==> config.mk <==
export PLATFORM = ihp-sg13g2
export DESIGN_NAME = bram_byte_we_arbiter
export DESIGN_NICKNAME = d
export VERILOG_FILES = /design/src/rtl/bram_arb_pkg.sv /design/src/rtl/bram_byte_we_arbiter_rr_arb2.sv /design/src/rtl/bram_byte_we_arbiter.sv
export SDC_FILE = /design/constraint.sdc
export NUM_CORES = 1
export LEC_CHECK = 0
export ABC_AREA = 1
export BUFFER_PORTS_ARGS = -buffer_cell sg13g2_buf_4
export CAP_MARGIN = 25
export CORE_UTILIZATION = 36
export CTS_CLUSTER_DIAMETER = 50
export CTS_CLUSTER_SIZE = 5
export DETAILED_ROUTE_END_ITERATION = 16
export PLACE_DENSITY = 0.89
export RECOVER_POWER = 100
export SETUP_SLACK_MARGIN = 0.15
export SYNTH_ARGS = -nofsm -noshare
export SYNTH_HDL_FRONTEND = slang
export SYNTH_SLANG_ARGS = --single-unit
export TNS_END_PERCENT = 50
==> constraint.sdc <==
create_clock -name CLK -period 1.4 [get_ports CLK]
set_input_delay 0 -clock CLK [delete_from_list [all_inputs] [get_ports CLK]]
set_output_delay 0 -clock CLK [all_outputs]
set_load 0.02 [all_outputs]
==> src/rtl/bram_arb_pkg.sv <==
// Shared types and defaults for the two-port byte-write-enable BRAM arbiter.
package bram_arb_pkg;

  localparam int unsigned DEF_ADDR_WIDTH = 9;
  localparam int unsigned DEF_DI_WIDTH   = 8;

  typedef enum logic [1:0] {
    IDLE   = 2'd0,
    LOCK_A = 2'd1,
    LOCK_B = 2'd2
  } state_e;

  typedef enum logic {
    SEL_A = 1'b0,
    SEL_B = 1'b1
  } sel_e;

endpackage

==> src/rtl/bram_byte_we_arbiter_rr_arb2.sv <==
// Two-input grant logic with eligibility masks; round-robin on conflict,
// or A-wins fixed priority when ARB_FIXED_PRIO_EN is defined.
module rr_arb2
  import bram_arb_pkg::*;
(
  input  logic clk_i,
  input  logic rst_i,
  input  logic req_a_i,
  input  logic req_b_i,
  input  logic elig_a_i,
  input  logic elig_b_i,
  output logic gnt_a_o,
  output logic gnt_b_o
);

  logic ra;
  logic rb;

  assign ra = req_a_i & elig_a_i & ~rst_i;
  assign rb = req_b_i & elig_b_i & ~rst_i;

`ifdef ARB_FIXED_PRIO_EN
  logic unused_clk;
  assign unused_clk = clk_i;

  always_comb begin
    gnt_a_o = ra;
    gnt_b_o = rb & ~ra;
  end
`else
  sel_e last_q;
  sel_e last_d;

  always_comb begin
    gnt_a_o = ra & (~rb | (last_q == SEL_B));
    gnt_b_o = rb & ~gnt_a_o;
    last_d  = last_q;
    if (gnt_a_o)      last_d = SEL_A;
    else if (gnt_b_o) last_d = SEL_B;
  end

  // B recorded as last so A wins the first conflict after reset.
  always_ff @(posedge clk_i) begin
    if (rst_i) last_q <= SEL_B;
    else       last_q <= last_d;
  end
`endif

endmodule

==> src/rtl/bram_byte_we_arbiter.sv <==
// Arbiter sharing one read-first byte-WE BRAM port between requesters A and B.
// Optional build macro: ARB_FIXED_PRIO_EN (A always wins conflicts in IDLE).
module bram_byte_we_arbiter
  import bram_arb_pkg::*;
#(
  parameter int unsigned ADDR_WIDTH = DEF_ADDR_WIDTH,
  parameter int unsigned DI_WIDTH   = DEF_DI_WIDTH
) (
  input  logic                    CLK,
  input  logic                    RST,
  input  logic                    a_req,
  input  logic                    a_lock,
  input  logic [1:0]              a_we,
  input  logic [ADDR_WIDTH-1:0]   a_addr,
  input  logic [2*DI_WIDTH-1:0]   a_di,
  output logic                    a_gnt,
  output logic                    a_rvalid,
  output logic [2*DI_WIDTH-1:0]   a_do,
  input  logic                    b_req,
  input  logic                    b_lock,
  input  logic [1:0]              b_we,
  input  logic [ADDR_WIDTH-1:0]   b_addr,
  input  logic [2*DI_WIDTH-1:0]   b_di,
  output logic                    b_gnt,
  output logic                    b_rvalid,
  output logic [2*DI_WIDTH-1:0]   b_do,
  output logic [1:0]              ram_we,
  output logic [ADDR_WIDTH-1:0]   ram_addr,
  output logic [2*DI_WIDTH-1:0]   ram_di,
  input  logic [2*DI_WIDTH-1:0]   ram_do
);

  state_e state_q;
  state_e state_d;
  logic   a_rvalid_q;
  logic   b_rvalid_q;

  rr_arb2 u_arb (
    .clk_i    (CLK),
    .rst_i    (RST),
    .req_a_i  (a_req),
    .req_b_i  (b_req),
    .elig_a_i (state_q != LOCK_B),
    .elig_b_i (state_q != LOCK_A),
    .gnt_a_o  (a_gnt),
    .gnt_b_o  (b_gnt)
  );

  // Lock persists across cycles where the owner is not requesting.
  always_comb begin
    state_d = state_q;
    if (a_gnt)      state_d = a_lock ? LOCK_A : IDLE;
    else if (b_gnt) state_d = b_lock ? LOCK_B : IDLE;
  end

  always_comb begin
    ram_we   = '0;
    ram_addr = '0;
    ram_di   = '0;
    if (a_gnt) begin
      ram_we   = a_we;
      ram_addr = a_addr;
      ram_di   = a_di;
    end else if (b_gnt) begin
      ram_we   = b_we;
      ram_addr = b_addr;
      ram_di   = b_di;
    end
  end

  always_ff @(posedge CLK) begin
    if (RST) begin
      state_q    <= IDLE;
      a_rvalid_q <= 1'b0;
      b_rvalid_q <= 1'b0;
    end else begin
      state_q    <= state_d;
      a_rvalid_q <= a_gnt;
      b_rvalid_q <= b_gnt;
    end
  end

  assign a_rvalid = a_rvalid_q & ~RST;
  assign b_rvalid = b_rvalid_q & ~RST;
  assign a_do     = a_rvalid ? ram_do : '0;
  assign b_do     = b_rvalid ? ram_do : '0;

endmodule

==> results of run 1 <==
## path summary, 6_finish.rpt
| kind | startpoint | to | slack [ns] |
|---|---|---|---|
| setup / recovery | state_q[1] | ram_di[14] | 0.15 |
| hold / removal | a_lock | state_q[0] | 0.04 |
| setup reg to reg | state_q[1] | state_q[0] | 0.36 |
| hold reg to reg | state_q[1] | state_q[1] | 0.33 |
## area by class of cell
type | instances | area (um^2) | share of cell area [%]
timing repair buffer | 154 | 1796 | 55.52
clock inverter | 1 | 5.443 | 0.1683
tie | 5 | 36.29 | 1.122
inverter | 53 | 292.1 | 9.030
sequential | 5 | 244.9 | 7.571
clock buffer | 3 | 27.22 | 0.8413
multi-input combinational | 104 | 832.8 | 25.74
## cell usage in the layout (no fill, tap or decap)
master	n
nor2_1	34
dfrbpq_1	5
nand3_1	4
buf_4	92
a21oi_1	2
dlygate4sd3_1	1
inv_1	52
nand2_2	2
buf_1	60
tiehi	5
buf_2	4
o21ai_1	28
nand3b_1	1
inv_2	2
nor2_2	1
nand2_1	32
## power by group through the flow
stage	combinational, mW	clock [mW]	sequential (mW)
finish	0.357	0.0876	0.205
floorplan	0.145	0	0.206
detailed placement	0.372	0	0.207
global placement	0.363	0	0.206
global route	0.378	0.0974	0.205
CTS	0.375	0.0854	0.205
## registers in the layout (all words and copies together) (netlist names)
| name | count |
|---|---|
| b_rvalid_q | 1 |
| state_q | 2 |
| a_rvalid_q | 1 |
| u_arb.last_q | 1 |
## metrics by stage
stage	setup slack, ns	util [%]
after floorplan	0.5554	-
after global placement	0.4333	89.93
after detailed placement	0.3940	89.93
after CTS	0.1988	91.18
after global routing	0.06135	83.16
final	0.1517	83.16
## Yosys cell counts
library cell	instances	share of area [%]
inv_1	50	18
nor2_1	34	16
nand2_1	32	15
o21ai_1	28	17
dfrbpq_1	5	16
buf_8	4	6.3
nand3_1	4	2.4
inv_2	3	1.4
a21oi_1	2	1.2
buf_1	2	0.96
buf_2	2	1.2
nand2_2	2	1.4
nand3b_1	1	0.84
nor2_2	1	0.72
tiehi	1	0.48
## per-layer routing
metal   track usage, %  up-vias  part of all wire (%)
Metal1               -      795                     -
Metal2           23.54      781                    46
Metal3           19.08       73                    49
Metal4               0        0                   4.7
Metal5               0        -                     0
## kinds of logic after synthesis
logic type	after synthesis	share of synthesized area, %
AND/OR/NAND/NOR	74	37.23
flip-flops	5	16.27
buffers and inverters	61	27.95
AO/OA/AOI/OAI	30	18.07
other	1	0.4819
## worst min-delay path, delay by kind of cell
| kind | cells | cell delay [ns] |
|---|---|---|
| buffers and inverters | 1 | 0.06 |
| and+or+nand+nor | 1 | 0.03 |
| AOI/OAI and AO/OA | 1 | 0.06 |
## what timing repair did
item / 4_1_cts / 5_1_grt
gates resized for setup: 0 / 7
setup endpoints to repair: 0 / 22
endpoints found under the hold margin: 2 / 0
hold buffers: 1 / 0
setup buffers: 0 / 3
==> results.py, run 1 <==
metrics = {
    "sta": {
        "maxSlewViolCount": 0,
        "tns_ns": 0,
        "setup_viol": 0,
        "fmax_mhz": 801.1,
        "hold_slack_ns": 0.04304,
        "rsz0062_at_grt": "yes",
        "slew_headroom_pct": 92.53,
        "hold_viol_final": 0,
        "worst_slew_pin_slew_ns": 0.1873,
        "fin_crit_sh_pct": 89.16,
        "fin_skew_ns": 0.005167,
        "finalCriticalPeriod_ns": 1.248,
        "fanout_violations": 0,
    },
    "finish": {
        "drive_gt1_share_pct": 31.08,
        "fin_area_mm2": 0.003235,
        "finalNetCount": 402,
        "stdcell_count": 325,
        "synthToLayoutAreaGrowth_pct": 114.8,
        "antennaDiodeCount": 0,
        "fill_cells": 160,
    },
    "logic_synthesis": {
        "syn_area_per_cell_um2": 8.807,
        "yosys_warnings": 1,
        "synthCells": 171,
        "ys_types": 15,
        "ys_ff_latch": 5,
        "synth_area_mm2": 0.001506,
        "ys_seq_area_share_pct": 16.27,
    },
    "global_route": {
        "grt_usage_pct": 10.54,
        "overflow": 0,
        "antenna_found_initial": 0,
        "grt_pass1_vias": 1553,
        "grt_max_degree": 9,
        "grt_pass1_wl_um": 11020,
    },
    "hold_path": {
        "hold_depth": 3,
        "hold_class": "in2reg",
    },
    "die": {
        "die_area_mm2": 0.009935,
        "initial_core_util_pct": 38.71,
        "rows": 16,
        "coreArea_mm2": 0.003890,
        "fp.dieW_um": 99.68,
        "die_y_um": 99.68,
        "io_pins": 139,
        "nWellTaps": 0,
    },
    "drt": {
        "drc": 0,
        "routed-via-count": 1649,
        "first_iter_violations": 171,
        "vias_per_cell": 5.074,
        "wl_metal4_um": 425,
        "metal2_length_um": 4108,
        "metal3_length_um": 4439,
        "wl_per_cell_um": 27.61,
        "routed_wl_um": 8973,
        "first_pass_iters": 4,
        "ant_nets": 0,
    },
    "clocking": {
        "tritoncts": "built",
        "cts_buffers": 3,
        "cts-root-buf": "buf_2",
        "clk-insertion-delay-late_ns": 0.15,
        "cts.sinks": 5,
        "htreeDepth": 1,
        "clk_pin_slew_ns": 0.04,
        "clock_path_buffers": 2,
    },
    "placement": {
        "place_hpwl_um": 6903,
        "dpl_cell_area_mm2": 0.003498,
        "gp_congestion": 0.6474,
        "dp.cells": 317,
        "io_buffers": 138,
    },
    "worst_setup_path": {
        "critPathRequiredTime_ns": 1.40,
        "cp.arrival_ns": 1.25,
        "worstPathCellList": "inv_1 > nand2_1 > nand3_1 > nand2_2 > nand2_2 > buf_1 > o21ai_1 > buf_4",
        "cp_max_fo": 7,
        "end_kind": "output port",
        "critPathSlowestCell": "dfrbpq_1",
        "critPathMaxStageDelay_ns": 0.19,
        "worstSetupStartpointType": "flip-flop",
        "crit_family": "simple AND/OR/NAND/NOR gates",
        "cp.depth": 8,
        "cpMostUsedCell": "nand2_2",
        "r2r_cells": 8,
        "path_buf_inv": 3,
        "critPathKind": "reg2out",
    },
    "power_and_ir_drop": {
        "p_sw_mw": 0.2252,
        "leakage_nw": 76.55,
        "p_clk_share_pct": 13.5,
        "intPower_mw": 0.4242,
        "swShare_pct": 34.67,
        "pwr-share-seq_pct": 31.6,
        "ir_drop_mv": 2.332,
        "p_total_mw": 0.6494,
        "p_comb_share_pct": 55.0,
        "powerDensity_mw_per_mm2": 200.7,
    },
    "job": {
        "maxCapViolCount": 0,
    },
    "outcome": {
        "status": "finished clean",
    },
}
No activity file was read; power rests on OpenSTA's default activity.
==> run 2, diff against run 1 <==
Settings changed: CORE_MARGIN set to 30.
==> results.py, run 2 (synthesized netlist as in run 1, its figures left out) <==
metrics = {
    "worst_setup_path": {
        "r2r_setup_slack_ns": 0.43,
        "critPathRequiredTime_ns": 1.40,
        "worstSetupStartpointType": "flip-flop",
        "cp_max_fo": 6,
        "critPathKind": "reg2out",
        "end_kind": "output port",
        "cp.arrival_ns": 1.22,
        "r2r_cells": 8,
    },
    "finish": {
        "final_core_utilization_pct": 76.34,
        "antennaDiodeCount": 0,
        "stdcell_count": 324,
        "largest_register_ffs": 2,
        "mostFrequentLayoutCells": "buf_4 (82), buf_1 (69), inv_1 (52)",
        "final_common_cell": "buf_4",
        "finalNetCount": 401,
        "fin_area_mm2": 0.003155,
        "regArea_um2": 244.9,
        "top_register": "state_q",
        "multi_input_area_um2": 832.8,
        "drive_gt1_share_pct": 28.09,
        "fill_cells": 226,
        "synthToLayoutAreaGrowth_pct": 109.5,
    },
    "sta": {
        "maxSlewViolCount": 0,
        "worst_slew_pin_slew_ns": 0.2079,
        "finalCriticalPeriod_ns": 1.220,
        "layout_setup_ws_ns": 0.1804,
        "fin_crit_sh_pct": 87.12,
        "slew_headroom_pct": 91.71,
        "setup_viol": 0,
        "hold_viol_final": 0,
        "rsz0062_at_grt": "yes",
        "hold_slack_ns": 0.03637,
        "fin_skew_ns": 0.00007853,
        "tns_ns": 0,
        "fmax_mhz": 819.9,
        "fanout_violations": 0,
    },
    "outcome": {
        "status": "finished clean",
    },
    "die": {
        "die_y_um": 124.7,
        "coreArea_mm2": 0.004133,
        "die_area_mm2": 0.01554,
        "io_pins": 139,
        "rows": 17,
        "fp.dieW_um": 124.7,
        "initial_core_util_pct": 36.44,
        "nWellTaps": 0,
    },
    "drt": {
        "routed-via-count": 1423,
        "first_iter_violations": 48,
        "vias_per_cell": 4.392,
        "ant_nets": 0,
        "first_pass_iters": 4,
        "routed_wl_um": 9047,
        "wl_per_cell_um": 27.92,
        "drc": 0,
    },
    "global_route": {
        "antenna_found_initial": 0,
        "busiest_layer": "Metal2",
        "grt_max_degree": 9,
        "metal3_usage_pct": 14.75,
        "grt_pass1_wl_um": 12370,
        "use_metal2_pct": 16.14,
        "overflow": 0,
        "grt_pass1_vias": 1442,
        "globalRoutemetal4Util_pct": 0,
        "grt_usage_pct": 7.706,
    },
    "clocking": {
        "clk-insertion-delay-late_ns": 0.15,
        "tritoncts": "built",
        "clk_pin_slew_ns": 0.04,
        "cts-root-buf": "buf_2",
        "clock_path_buffers": 2,
        "cts_buffers": 3,
        "htreeDepth": 1,
        "cts.sinks": 5,
    },
    "placement": {
        "place_hpwl_um": 8431,
        "place_ws_ns": 0.3471,
        "dpl_cell_area_mm2": 0.003505,
        "gp_congestion": 0.6387,
        "io_buffers": 138,
        "dp.cells": 318,
    },
    "power_and_ir_drop": {
        "p_clk_share_pct": 13.3,
        "p_total_mw": 0.6202,
        "powerDensity_mw_per_mm2": 196.6,
        "p_comb_share_pct": 53.7,
        "swShare_pct": 33.61,
        "pwr-share-seq_pct": 33.0,
        "intPower_mw": 0.4117,
        "p_sw_mw": 0.2085,
        "ir_drop_mv": 2.994,
        "leakage_nw": 88.22,
    },
    "hold_path": {
        "hold_depth": 3,
        "hold_class": "in2reg",
    },
    "job": {
        "maxCapViolCount": 0,
    },
}
-- run 2: cell count changes in the layout (fill, tap and decap cells not counted) --
cell   change
buf_1      +9
buf_4     -10
-- run 2: area by class of cell --
cell class	count	share of cell area [%]
Multi-Input combinational cell	104	26.39
Timing Repair Buffer	153	54.40
Clock buffer	3	0.8626
Tie cell	5	1.150
Sequential cell	5	7.763
Inverter	53	9.258
Clock inverter	1	0.1725
-- run 2: final timing paths --
check | start | end
setup / recovery | state_q[1] | ram_di[10]
hold / removal | b_lock | state_q[1]
setup reg to reg | state_q[1] | state_q[0]
hold reg to reg | state_q[1] | state_q[1]
-- run 2: what timing repair did --
item,4_1_cts,5_1_grt
gates resized for setup,0,4
hold endpoints to repair,2,0
setup buffers,0,1
setup endpoints to repair,0,14
hold buffers,1,0
-- run 2: power by group through the flow --
| stage | Sequential, mW | Combinational, mW | Clock [mW] |
|---|---|---|---|
| after floorplan | 0.206 | 0.145 | 0 |
| after global placement | 0.206 | 0.372 | 0 |
| after detailed placement | 0.206 | 0.379 | 0 |
| after CTS | 0.204 | 0.381 | 0.0844 |
| after global routing | 0.205 | 0.361 | 0.0899 |
| final | 0.204 | 0.333 | 0.0825 |
-- run 2: metal layers --
| metal | routed length [um] | up-vias |
|---|---|---|
| Metal2 | 4010 | 613 |
| Metal5 | 0 | - |
| Metal4 | 53 | 0 |
| Metal1 | - | 794 |
| Metal3 | 4983 | 16 |
-- run 2: worst max-delay path, stage by stage, from the launching register on --
cell and delay [ns]:
dfrbpq_1 0.18, inv_1 0.05, nand2_1 0.07, nand3_1 0.08, nand2_2 0.10, inv_2 0.07
buf_1 0.12, buf_2 0.12, nand2_1 0.07, o21ai_1 0.06, buf_4 0.14
==> run 3, diff against run 2 <==
--- a/config.mk
+++ b/config.mk
@@ -11,5 +11,4 @@
 export CORE_MARGIN = 30
 export CORE_UTILIZATION = 36
-export CTS_CLUSTER_DIAMETER = 50
 export CTS_CLUSTER_SIZE = 5
 export DETAILED_ROUTE_END_ITERATION = 16
==> constraint.sdc (replaced) <==
create_clock -name CLK -period 1.4 [get_ports CLK]
set_input_delay 0 -clock CLK [delete_from_list [all_inputs] [get_ports CLK]]
set_output_delay 0 -clock CLK [all_outputs]
set_load 0.05 [all_outputs]
==> results.py, run 3 (synthesized netlist as in run 1, its figures left out) <==
metrics = {
    "drt": {
        "vias_per_cell": 4.380,
        "wl_metal4_um": 91,
        "metal3_length_um": 5037,
        "metal2_length_um": 3641,
        "first_iter_violations": 74,
        "ant_nets": 0,
        "first_pass_iters": 4,
        "routed_wl_um": 8770,
        "wl_per_cell_um": 27.32,
        "drc": 0,
        "routed-via-count": 1406,
    },
    "sta": {
        "slew_headroom_pct": 90.10,
        "finalCriticalPeriod_ns": 1.165,
        "hold_viol_final": 0,
        "maxSlewViolCount": 0,
        "hold_slack_ns": 0.002988,
        "worst_slew_pin_slew_ns": 0.2483,
        "rsz0062_at_grt": "no",
        "fin_skew_ns": 0.001085,
        "tns_ns": 0,
        "fanout_violations": 0,
        "fin_crit_sh_pct": 83.23,
        "setup_viol": 0,
        "fmax_mhz": 858.2,
    },
    "die": {
        "die_y_um": 124.7,
        "coreArea_mm2": 0.004133,
        "initial_core_util_pct": 36.44,
        "nWellTaps": 0,
        "fp.dieW_um": 124.7,
        "io_pins": 139,
        "die_area_mm2": 0.01554,
        "rows": 17,
    },
    "power_and_ir_drop": {
        "leakage_nw": 83.62,
        "ir_drop_mv": 4.342,
        "powerDensity_mw_per_mm2": 223.6,
    },
    "outcome": {
        "status": "finished clean",
    },
    "global_route": {
        "overflow": 0,
        "grt_pass1_wl_um": 12090,
        "grt_usage_pct": 7.506,
        "grt_pass1_vias": 1472,
        "antenna_found_initial": 0,
        "grt_max_degree": 9,
    },
    "hold_path": {
        "hold_class": "in2reg",
    },
    "job": {
        "maxCapViolCount": 0,
    },
    "placement": {
        "dpl_cell_area_mm2": 0.003484,
        "dp.cells": 315,
        "place_hpwl_um": 8262,
        "io_buffers": 138,
        "gp_congestion": 0.6209,
    },
    "worst_setup_path": {
        "critPathKind": "reg2out",
        "worstSetupStartpointType": "flip-flop",
        "cp_max_fo": 8,
        "critPathRequiredTime_ns": 1.40,
        "end_kind": "output port",
        "cp.arrival_ns": 1.17,
    },
    "finish": {
        "final_common_cell": "buf_4",
        "drive_gt1_share_pct": 35.83,
        "stdcell_count": 321,
        "synthToLayoutAreaGrowth_pct": 117.7,
        "fill_cells": 221,
        "antennaDiodeCount": 0,
        "fin_area_mm2": 0.003279,
        "final_core_utilization_pct": 79.32,
        "top_register": "state_q",
        "finalNetCount": 398,
        "mostFrequentLayoutCells": "buf_4 (103), inv_1 (52), buf_1 (41)",
        "largest_register_ffs": 2,
    },
    "clocking": {
        "clk-insertion-delay-late_ns": 0.14,
        "clock_path_buffers": 2,
        "cts_hold_buf": 0,
        "cts_buffers": 3,
        "cts.sinks": 5,
        "tritoncts": "built",
        "htreeDepth": 1,
        "cts-root-buf": "buf_2",
        "clk_pin_slew_ns": 0.03,
    },
}
-- run 3: metal layers --
metal / up-vias / GRT usage, % / share of wire (%)
Metal5: - / 0 / 0
Metal4: 0 / 0 / 1.0
Metal3: 9 / 15.02 / 57
Metal2: 611 / 14.87 / 42
Metal1: 786 / - / -
-- run 3: stage by stage --
stage / worst slack (ns) / total power, mW
floorplan: 0.3483 / 0.4445
CTS: 0.2047 / 0.7542
global placement: 0.3834 / 0.6711
finish: 0.2348 / 0.7331
detailed placement: 0.3645 / 0.6773
global route: 0.1124 / 0.7711
-- run 3: final cells by class --
cell class	instances	area, um^2	area share [%]
repair buffers	150	1847	56.34
tie cells	5	36.29	1.107
multi-input cells	104	825.6	25.18
flip-flops and latches	5	244.9	7.471
clock buffers	3	27.22	0.8301
clock inverters	1	5.443	0.1660
inverters	53	292.1	8.910
-- run 3: where the power goes --
group	total, mW	internal, mW	switching [mW]
Clock	0.0765	0.0440	0.0325
Combinational	0.452	0.193	0.259
Sequential	0.204	0.202	0.00207
-- run 3: timing repair --
action | in CTS | in global routing
gates resized for setup | 0 | 6
endpoints found under the setup margin | 0 | 27
setup buffers | 0 | 2
-- run 3: critical path, cell delays in order, from the launching register on --
cell and delay, ns:
dfrbpq_1 0.18, inv_1 0.04, nand2_1 0.04, nand3_1 0.11, nand2_2 0.08, nand2_1 0.14, buf_2 0.15, o21ai_1 0.12
buf_4 0.16
-- run 3: final timing paths --
path | slack (ns) | startpoint | to | depth (start not counted)
hold reg to reg | 0.31 | state_q[1] | state_q[1] | 2
hold / removal | 0.003 | RST | state_q[0] | 2
setup reg to reg | 0.51 | state_q[1] | b_rvalid_q | 7
setup / recovery | 0.23 | state_q[1] | ram_addr[6] | 8
